[src/rtl/dmem_arbiter.sv]
// dmem_arbiter: round-robin arbiter and controller for a word-addressed
// 32-bit data memory with asynchronous read and synchronous write.
//
// Ports:
//   clk, rst                 clock, asynchronous active-high reset
//   mX_req/we/addr/wdata/be  master X request (X = 0 core LSU, 1 debug/DMA)
//   mX_gnt                   combinational grant, same cycle as the request
//   mX_rvalid/rdata/err      registered response, one cycle after the grant
//   dm_en/addr/wdata         memory write enable, byte address, merged word
//   dm_rdata                 asynchronous memory read data
//
// Byte-strobe stores are done as a single-cycle read-modify-write: the
// asynchronous read of the granted word is merged with the store bytes and
// written back on the same edge.
module dmem_arbiter #(
   parameter int unsigned ADDR_LIMIT = 4000
) (
   input  logic        clk,
   input  logic        rst,
   input  logic        m0_req,
   input  logic        m0_we,
   input  logic [31:0] m0_addr,
   input  logic [31:0] m0_wdata,
   input  logic [3:0]  m0_be,
   output logic        m0_gnt,
   output logic        m0_rvalid,
   output logic [31:0] m0_rdata,
   output logic        m0_err,
   input  logic        m1_req,
   input  logic        m1_we,
   input  logic [31:0] m1_addr,
   input  logic [31:0] m1_wdata,
   input  logic [3:0]  m1_be,
   output logic        m1_gnt,
   output logic        m1_rvalid,
   output logic [31:0] m1_rdata,
   output logic        m1_err,
   output logic        dm_en,
   output logic [31:0] dm_addr,
   output logic [31:0] dm_wdata,
   input  logic [31:0] dm_rdata
);

   typedef enum logic {
      PRIO_M0 = 1'b0,
      PRIO_M1 = 1'b1
   } prio_t;

   prio_t       prio;
   logic        gnt0;
   logic        gnt1;
   logic        any_gnt;
   logic        sel_we;
   logic [31:0] sel_addr;
   logic [31:0] sel_wdata;
   logic [3:0]  sel_be;
   logic        bad;
   logic [31:0] merged;

   always_comb begin
      // The favoured master only matters when both are requesting.
      gnt0    = m0_req & (~m1_req | (prio == PRIO_M0));
      gnt1    = m1_req & (~m0_req | (prio == PRIO_M1));
      any_gnt = gnt0 | gnt1;

      sel_we    = 1'b0;
      sel_addr  = '0;
      sel_wdata = '0;
      sel_be    = '0;
      if (gnt1) begin
         sel_we    = m1_we;
         sel_addr  = m1_addr;
         sel_wdata = m1_wdata;
         sel_be    = m1_be;
      end else if (gnt0) begin
         sel_we    = m0_we;
         sel_addr  = m0_addr;
         sel_wdata = m0_wdata;
         sel_be    = m0_be;
      end

      bad = (sel_addr[1:0] != 2'b00) || (sel_addr >= ADDR_LIMIT);

      // Unselected bytes keep the current memory contents.
      merged = dm_rdata;
      for (int unsigned i = 0; i < 4; i++) begin
         if (sel_be[i]) begin
            merged[8*i +: 8] = sel_wdata[8*i +: 8];
         end
      end

      dm_en    = any_gnt & sel_we & ~bad & (sel_be != 4'b0000);
      dm_addr  = any_gnt ? sel_addr : '0;
      dm_wdata = any_gnt ? merged : '0;
   end

   assign m0_gnt = gnt0;
   assign m1_gnt = gnt1;

   always_ff @(posedge clk or posedge rst) begin
      if (rst) begin
         prio      <= PRIO_M0;
         m0_rvalid <= 1'b0;
         m0_rdata  <= '0;
         m0_err    <= 1'b0;
         m1_rvalid <= 1'b0;
         m1_rdata  <= '0;
         m1_err    <= 1'b0;
      end else begin
         m0_rvalid <= gnt0;
         m1_rvalid <= gnt1;
         if (gnt0) begin
            m0_err   <= bad;
            m0_rdata <= (~sel_we & ~bad) ? dm_rdata : '0;
            prio     <= PRIO_M1;
         end
         if (gnt1) begin
            m1_err   <= bad;
            m1_rdata <= (~sel_we & ~bad) ? dm_rdata : '0;
            prio     <= PRIO_M0;
         end
      end
   end

endmodule

[config.mk]
export PLATFORM = ihp-sg13g2
export DESIGN_NAME = dmem_arbiter
export DESIGN_NICKNAME = d
export VERILOG_FILES = /design/src/rtl/dmem_arbiter.sv
export SDC_FILE = /design/constraint.sdc
export NUM_CORES = 1
export LEC_CHECK = 0
export BUFFER_PORTS_ARGS = -buffer_cell sg13g2_buf_1
export CAP_MARGIN = 20
export CORE_MARGIN = 17
export CORE_UTILIZATION = 52
export CTS_CLUSTER_DIAMETER = 80
export DETAILED_ROUTE_END_ITERATION = 7
export PLACE_DENSITY = 0.91
export RECOVER_POWER = 25
export SLEW_MARGIN = 20
export SYNTH_ARGS = -nofsm -noshare
export SYNTH_HDL_FRONTEND = slang
export SYNTH_SLANG_ARGS = --single-unit
[constraint.sdc]
create_clock -name clk -period 3.43 [get_ports clk]
set_clock_uncertainty 0.15 [all_clocks]
set_input_delay 0.343 -clock clk [delete_from_list [all_inputs] [get_ports clk]]
set_output_delay 0.343 -clock clk [all_outputs]
set_load 0.005 [all_outputs]
==> metrics.md, run 1 <==
| Metric | Value |
|---|---|
| Startpoint class of the critical path | primary input |
| Combinational power share | 0.207 |
| Metal2 Use GR | 0.359 |
| # Taps | 0 |
| Rows | 34 |
| Total gr overflow | 0 |
| Pins over their fanout limit | 1 |
| Top-area cell type share of the netlist area | 0.362 |
| Crit path launch | m0_req |
| Initial Utilization | 0.545 |
| Total Nets Final | 1184 |
| P_int | 0.00175 W |
| Crit path DAT | 1970 ps |
| Syn_nets | 828 |
| Vias in the first global route | 6154 |
| Iteration-0 DRC Markers | 454 |
| Die Y | 168 um |
| Initial antenna violation count | 0 |
| Seq cells post-synth | 69 |
| DRC | 0 |
| Post-Syn Area | 9350 um^2 |
| Slew HR | 0.799 |
| Core area | 17100 um^2 |
| DRT Pass-1 Iters | 5 |
| Clock network power share | 0.260 |
| Unique masters post-synth | 28 |
| Static Leak | 395 nW |
| Register area share after synthesis | 0.362 |
| Metal3 GRT Util | 0.198 |
| Clock latency on the worst-skew pair | 320 ps |
| Clk sinks | 69 |
| Synthesized area per cell | 14.3 um^2 |
| Worst Tran Pin Value | 503 ps |
| Setup Buffers After CTS | 0 |
| Fmax | 0.406 GHz |
| TritonCTS buffer count | 17 |
| H-tree lvl count | 4 |
| GRT Total Usage | 0.134 |
| Hold_sp | m1_rdata[0]$_DFFE_PP0P_ |
| Worst Path Required | 2940 ps |
| Final hold slack | 131 ps |
| VDD IR-drop max | 2.27 mV |
| Post-DP HPWL | 24300 um |
| Mapped Cells | 654 |
| Reg-to-Reg Start | prio$_DFFE_PP0P_ |
| Area growth syn-to-layout | 25.0% |
| N_diodes | 0 |
| RSZ-0062 raised after global routing | false |
| Hold crit path type | flop to flop |
| Largest net degree at the start of global routing | 17 |
| Switching Fraction | 0.241 |
| P_sw | 0.000554 W |
| PwrDens | 197 nW/um^2 |
| Cell taking the most area after synthesis | dfrbpq_1 |
| Worst-path clk slew | 30 ps |
| Max FO, Critical Path | 8 |
| Via density | 6.31 |
| Final RePlAce weighted congestion | 0.619 |
| Sequential share of power | 0.533 |
| Minimum clock period | 2460 ps |
| Post-cts gate resize count | 0 |
| Most frequent cells in the layout | buf_1, nand2_1, dfrbpq_1, a22oi_1, nand4_1 |
| DR vias | 6433 |
| Busiest grt layer | Metal2 |
| Post-layout power | 0.00230 W |
| CTS tree | built |
| Warning count from the yosys run | 1 |
| Critical Path End Type | output pin |
| Post-DRT Antenna Nets | 0 |
| Period utilization | 0.718 |
| Final Hold Viols | 0 |
| Count of input and output buffers | 308 |
| Area contributors post-synth | dfrbpq_1, a21o_1, a22oi_1 |
| Final wirelength | 28800 um |
| Crit path kind | primary input to output pin |
| Global-route wire length before repair | 43500 um |
| CTS root buf | buf_4 |
| Final setup viols | 0 |
| Die Width | 168 um |
| I/O pin count | 309 |
| Setup TNS | 0 ps |
| Longest Clk Path Bufs | 2 |
| Fraction of layout cells with a size suffix above 1 | 0.0245 |
| Metal4 usage | 0 |
| WL/cell | 28.3 um |
| CTS Hold Bufs | 0 |
| Max-slew violations | 0 |
| Leading cell type in the layout, fill and taps excluded | buf_1 |
| Status | finished with violations |
| Total Die Area | 28300 um^2 |
| Maximum capacitance violations | 0 |
| Failing checks | max-fanout violations |
[cell type report]
cell class	count	area [um^2]
Clock buffer	17	392
Multi-Input combinational cell	468	4610
Clock inverter	11	59.9
Fill cell	902	5460
Inverter	36	214
Timing Repair Buffer	418	3040
Sequential cell	69	3380
[critical path, cell delays in order]
cell and delay [ps]:
buf_1 110, buf_1 160, nand2b_2 160, nand2_2 140, inv_4 60, buf_1 120
buf_1 160, a22oi_1 250, buf_1 200, or2_1 110, a21oi_1 60, buf_1 110
[synthesized netlist by cell type, drive strengths merged]
cell type	number
a21oi	36
or4	3
and3	1
nor2	3
buf	81
a221oi	2
nand4	66
nand2b	1
and2	7
a21o	65
nor4	8
inv	36
nand3	6
o21ai	65
or2	34
a22oi	68
nor3	2
dfrbpq	69
nand2	100
and4	1
[cell families (layout without fill, tap and decap cells)]
group,count (synthesis),count (layout),synth area share
AND/OR/NAND/NOR,232,232,0.225
flip-flops,69,69,0.362
AO/OA/AOI/OAI,236,236,0.268
buffers and inverters,117,482,0.145
[registers in the layout (all words and copies together) (netlist names)]
register,flops
m0_err,1
m0_rdata,32
m0_rvalid,1
m1_err,1
m1_rdata,32
m1_rvalid,1
prio,1
[power by group through the flow]
stage	Sequential, W	Combinational [W]	Clock [W]
floorplan	0.00124	0.000292	0
global placement	0.00124	0.000461	0
detailed placement	0.00124	0.000472	0
CTS	0.00123	0.000476	0.000605
global route	0.00123	0.000530	0.000641
finish	0.00123	0.000477	0.000599
[metal layers]
metal / share of wire / routed length (um) / vias up
Metal4: 0.068 / 1960 / 14
Metal2: 0.51 / 14800 / 2967
Metal5: 0.0040 / 114 / -
Metal1: - / - / 3123
Metal3: 0.41 / 11900 / 329
[per-stage QoR]
stage                     instances   util  setup slack [ps]  instance area (um^2)
after floorplan                 654      -              1520                  9350
after global placement          991  0.656              1070                 11200
after detailed placement        991  0.656               980                 11200
after CTS                      1019  0.682               972                 11700
after global routing           1019  0.682               796                 11700
final                          1019  0.682               966                 11700
[worst paths after layout]
check / end / slack [ps] / cells after the start
max: dm_wdata[4] / 970 / 12
min: m1_rdata[0]$_DFFE_PP0P_ / 130 / 2
max reg2reg: m1_rdata[24]$_DFFE_PP0P_ / 1340 / 9
min reg2reg: m1_rdata[0]$_DFFE_PP0P_ / 130 / 2
max in group asynchronous: m1_err$_DFFE_PP0P_ / 2150 / 5
min in group asynchronous: m0_rdata[31]$_DFFE_PP0P_ / 230 / 2
Power figures use the tool's default switching activity.
==> inputs of run 2 (changes only) <==
- CORE_UTILIZATION: 52 -> 43
- PLACE_DENSITY: 0.91 -> 0.8
- clock period: 3.43 -> 2.1 ns (I/O delays scaled with it)
==> metrics.md, run 2 (synthesis results as in run 1) <==
| Metric | Value |
|---|---|
| Status | finished with violations |
| Failing checks | max-fanout violations |
| DRT Pass-1 Iters | 5 |
| Static Leak | 608 nW |
| Global-route wire length before repair | 44400 um |
| Period utilization | 0.939 |
| H-tree lvl count | 4 |
| Initial Utilization | 0.443 |
| Post-DRT Antenna Nets | 0 |
| CP endpoint | dm_addr[0] |
| Largest delay share family, worst path | buffers and inverters |
| P_sw | 0.00102 W |
| Crit path DAT | 1610 ps |
| VDD IR-drop max | 6.83 mV |
| CTS root buf | buf_8 |
| Final setup margin | 127 ps |
| Max stage delay cell, worst path | buf_1 |
| Fmax | 0.507 GHz |
| Critical path depth | 9 |
| Clk sinks | 69 |
| PwrDens | 364 nW/um^2 |
| Critical Path End Type | output pin |
| GRT Total Usage | 0.117 |
| Wire length on Metal2 | 15400 um |
| Hold crit path type | primary input to flop |
| Reg2Reg Depth | 8 |
| Rows | 38 |
| Worst Path Required | 1740 ps |
| Total Nets Final | 1204 |
| I/O pin count | 309 |
| Combinational power share | 0.180 |
| Final RePlAce weighted congestion | 0.597 |
| RR Endpoint | m0_rdata[20]$_DFFE_PP0P_ |
| Largest registers | m0_rdata x32, m1_rdata x32 |
| Post-DP HPWL | 25100 um |
| Metal4 wire length | 1430 um |
| Longest Clk Path Bufs | 2 |
| Slew HR | 0.791 |
| Iteration-0 DRC Markers | 479 |
| Post-place setup slack | 216 ps |
| P_int | 0.00344 W |
| Final wirelength | 29800 um |
| Count of input and output buffers | 308 |
| Clock latency on the worst-skew pair | 280 ps |
| Worst-path clk slew | 30 ps |
| Most frequent cells in the layout | buf_1, nand2_1, dfrbpq_1, a22oi_1, nand4_1 |
| Setup TNS | 0 ps |
| Initial antenna violation count | 0 |
| Fraction of layout cells with a size suffix above 1 | 0.0366 |
| CP Cell Sequence | nand2b_2 -> nand2_2 -> inv_4 -> buf_1 -> buf_1 -> buf_1 -> a22oi_1 -> inv_1 -> buf_1 |
| Max FO, Critical Path | 8 |
| Crit path kind | flop to output pin |
| DR vias | 6342 |
| Total Die Area | 32900 um^2 |
| Utilization after layout | 0.580 |
| Die Width | 181 um |
| Area growth syn-to-layout | 30.9% |
| Setup Buffers After CTS | 0 |
| TritonCTS buffer count | 17 |
| Startpoint class of the critical path | flop |
| Minimum clock period | 1970 ps |
| Pins over their fanout limit | 1 |
| Die Y | 181 um |
| Clock network power share | 0.370 |
| Largest stage delay, worst path | 210 ps |
| Via density | 6.10 |
| Crit path launch | prio$_DFFE_PP0P_ |
| Core area | 21100 um^2 |
| Switching Fraction | 0.229 |
| Final setup viols | 0 |
| Reg-to-Reg Start | prio$_DFFE_PP0P_ |
| WL Metal3 | 12900 um |
| CP bufs+invs | 6 |
| RSZ-0062 raised after global routing | false |
| # Taps | 0 |
| DRC | 0 |
| N_diodes | 0 |
| Worst Tran Pin Value | 525 ps |
| CTS tree | built |
| Most used cell along the critical path | buf_1 |
| Maximum capacitance violations | 0 |
| Total gr overflow | 0 |
| Largest net degree at the start of global routing | 17 |
| Sequential share of power | 0.450 |
| Final Hold Viols | 0 |
| WL/cell | 28.7 um |
| Vias in the first global route | 6277 |
| Leading cell type in the layout, fill and taps excluded | buf_1 |
| Filler cell count in the final layout | 1235 |
| Max-slew violations | 0 |
| Register-to-register setup slack | 410 ps |
[run 2: changes by cell type in the layout (fill, tap and decap cells not counted)]
cell,previous run,this run
buf_16,0,16
buf_8,16,2
buf_2,2,12
buf_1,416,424
nand2_1,98,97
nand2_2,2,3
[run 2: cell type report]
cell class | count | area [um^2] | share of cell area
clock inverter | 11 | 59.9 | 0.00489
inverter | 36 | 214 | 0.0175
timing repair buffer | 438 | 3220 | 0.263
sequential | 69 | 3380 | 0.276
multi-input combinational | 468 | 4610 | 0.377
clock buffer | 17 | 749 | 0.0612
[run 2: power groups by stage]
stage / clock network [W] / registers, W / logic [W]
3_5_place_dp: 0 / 0.00202 / 0.000801
4_1_cts: 0.00166 / 0.00201 / 0.000804
3_3_place_gp: 0 / 0.00202 / 0.000789
6_report: 0.00165 / 0.00201 / 0.000803
5_1_grt: 0.00172 / 0.00202 / 0.000891
2_1_floorplan: 0 / 0.00202 / 0.000476
[run 2: worst register-to-register path, stage by stage (launching register included)]
cell	delay, ps
dfrbpq_1	200
nand2b_2	140
a22oi_1	130
nor3_2	270
buf_2	200
buf_1	120
buf_1	160
a21o_1	140
o21ai_1	50
[run 2: worst min-delay path by stage]
stage,startpoint,endpoint,slack [ps],cells past startpoint
after detailed placement,m1_rdata[6]$_DFFE_PP0P_,m1_rdata[6]$_DFFE_PP0P_,120,2
after CTS,dm_rdata[13],m1_rdata[13]$_DFFE_PP0P_,20,4
final,dm_rdata[6],m0_rdata[6]$_DFFE_PP0P_,40,4
after global placement,m0_rdata[26]$_DFFE_PP0P_,m0_rdata[26]$_DFFE_PP0P_,120,2
after global routing,dm_rdata[12],m1_rdata[12]$_DFFE_PP0P_,20,4
after floorplan,m0_rdata[0]$_DFFE_PP0P_,m0_rdata[0]$_DFFE_PP0P_,120,2
[run 2: timing repair]
action,in CTS,in global routing
hold endpoints to repair,0,0
resized for setup,0,1
endpoints found under the setup margin,0,4
hold buffers,0,0
[run 2: metrics by stage]
| stage | cell area, um^2 | hold WS [ps] | total power [W] | instances |
|---|---|---|---|---|
| 2_1_floorplan | 9350 | 120 | 0.00250 | 654 |
| 3_3_place_gp | 11400 | 121 | 0.00281 | 1011 |
| 3_5_place_dp | 11400 | 124 | 0.00282 | 1011 |
| 4_1_cts | 12200 | 21.1 | 0.00447 | 1039 |
| 5_1_grt | 12200 | 24.9 | 0.00463 | 1039 |
| 6_report | 12200 | 35.8 | 0.00446 | 1039 |
[run 2: metal layers]
metal / global-route usage / vias to the layer above / share of wire
Metal1: - / 3166 / -
Metal2: 0.303 / 2956 / 0.52
Metal3: 0.180 / 220 / 0.43
Metal4: 0.00204 / 0 / 0.048
Metal5: 0 / - / 0
==> inputs of run 3 (changes only) <==
- CORE_MARGIN: 17 -> default
==> metrics.md, run 3 (synthesis results as in run 1) <==
| Metric | Value |
|---|---|
| CP Cell Sequence | nand2b_2 -> nand2_2 -> inv_4 -> buf_2 -> buf_1 -> buf_4 -> a22oi_1 -> or2_1 -> a21oi_1 -> buf_1 |
| Hold EP | m1_rdata[31]$_DFFE_PP0P_ |
| Longest Clk Path Bufs | 2 |
| Pins over their fanout limit | 1 |
| Clock latency on the worst-skew pair | 290 ps |
| DR vias | 6377 |
| Count of input and output buffers | 308 |
| H-tree lvl count | 4 |
| Static Leak | 607 nW |
| Crit path DAT | 1600 ps |
| Largest registers | m0_rdata x32, m1_rdata x32 |
| VDD IR-drop max | 6.09 mV |
| Vias in the first global route | 6355 |
| Utilization after layout | 0.589 |
| DRC | 0 |
| Die Y | 182 um |
| Startpoint class of the critical path | flop |
| Initial antenna violation count | 0 |
| CP bufs+invs | 5 |
| RR Endpoint | m0_rdata[18]$_DFFE_PP0P_ |
| CTS Hold Bufs | 0 |
| Cells after DPL | 1014 |
| Minimum clock period | 1960 ps |
| Largest net degree at the start of global routing | 17 |
| Slew HR | 0.872 |
| PwrDens | 361 nW/um^2 |
| Failing checks | max-fanout violations |
| N_diodes | 0 |
| Largest delay share family, worst path | buffers and inverters |
| CTS tree | built |
| Register-to-register setup slack | 370 ps |
| Total Die Area | 33300 um^2 |
| Final Hold Viols | 0 |
| Iteration-0 DRC Markers | 455 |
| Via density | 6.06 |
| Hold crit path type | primary input to flop |
| Worst-path clk slew | 30 ps |
| Final setup viols | 0 |
| Register Area | 3380 um^2 |
| Max-slew violations | 0 |
| Status | finished with violations |
| Filler cell count in the final layout | 1201 |
| Fraction of layout cells with a size suffix above 1 | 0.0523 |
| Core area | 21100 um^2 |
| Reg-to-Reg Start | prio$_DFFE_PP0P_ |
| GRT Total Usage | 0.121 |
| Global-route wire length before repair | 45400 um |
| Final hold slack | 34.1 ps |
| Initial Utilization | 0.443 |
| DRT Pass-1 Iters | 5 |
| Area growth syn-to-layout | 32.9% |
| WL/cell | 29.0 um |
| Rows | 38 |
| Post-DRT Antenna Nets | 0 |
| Hold_sp | dm_rdata[31] |
| Post-Layout Cell Count | 1052 |
| Setup TNS | 0 ps |
| Worst Path Required | 1740 ps |
| Max stage delay cell, worst path | dfrbpq_1 |
| Design Area, Final | 12400 um^2 |
| Critical path depth | 10 |
| I/O pin count | 309 |
| RSZ-0062 raised after global routing | false |
| Worst Tran Pin Value | 321 ps |
| Leading cell type in the layout, fill and taps excluded | buf_1 |
| Post-DP HPWL | 25600 um |
| Max FO, Critical Path | 8 |
| Hold Path Depth | 4 |
| CTS root buf | buf_8 |
| Total Nets Final | 1217 |
| Largest stage delay, worst path | 200 ps |
| Critical Path End Type | output pin |
| Maximum capacitance violations | 0 |
| Most frequent cells in the layout | buf_1, nand2_1, dfrbpq_1, a22oi_1, nand4_1 |
| Total gr overflow | 0 |
| Final RePlAce weighted congestion | 0.604 |
| Area of the multi-input gates | 4610 um^2 |
| Clk sinks | 69 |
| Reg2Reg Depth | 8 |
| Crit path kind | flop to output pin |
| TritonCTS buffer count | 17 |
| Final wirelength | 30500 um |
| Fmax | 0.509 GHz |
| Most used cell along the critical path | buf_1 |
| Die Width | 182 um |
| Dpl cell area | 11500 um^2 |
| Period utilization | 0.935 |
| # Taps | 0 |
[run 3: how the worst max path moves through the flow]
stage | slack, ps | to | from
2_1_floorplan | 330 | m0_err$_DFFE_PP0P_ | rst
3_3_place_gp | 220 | dm_wdata[19] | m0_req
3_5_place_dp | 170 | dm_wdata[19] | m0_req
4_1_cts | 10 | dm_wdata[19] | prio$_DFFE_PP0P_
5_1_grt | 8 | dm_wdata[9] | prio$_DFFE_PP0P_
6_report | 140 | dm_wdata[9] | prio$_DFFE_PP0P_
[run 3: what timing repair did]
| action | CTS | global route |
|---|---|---|
| cloned | 0 | 0 |
| resized for setup | 4 | 8 |
| setup endpoints to repair | 9 | 34 |
| pin swaps | 1 | 2 |
| setup buffers | 1 | 9 |
[run 3: layout make-up]
type	count	share of cell area
Inverter	36	0.0172
Clock buffer	17	0.0603
Clock inverter	11	0.00482
Multi-Input combinational cell	468	0.371
Sequential cell	69	0.272
Timing Repair Buffer	451	0.275
[run 3: tightest hold or removal path, cell delays in order]
cell     delay, ps
buf_1           70
nand4_1         50
a21o_1          70
o21ai_1         50
[run 3: metal layers]
layer | track usage | routed length [um]
Metal2 | 0.316 | 16200
Metal3 | 0.182 | 12900
Metal4 | 0 | 1440
Metal5 | 0 | 0
[run 3: metrics by stage]
step	setup WS (ps)	total power [W]
floorplan	328	0.00250
finish	136	0.00449
CTS	13.9	0.00450
global route	7.59	0.00467
detailed placement	169	0.00283
global placement	217	0.00282
[run 3: power by group]
group	switching (W)	internal, W
logic	0.000487	0.000340
registers	0.0000463	0.00196
clock network	0.000500	0.00115
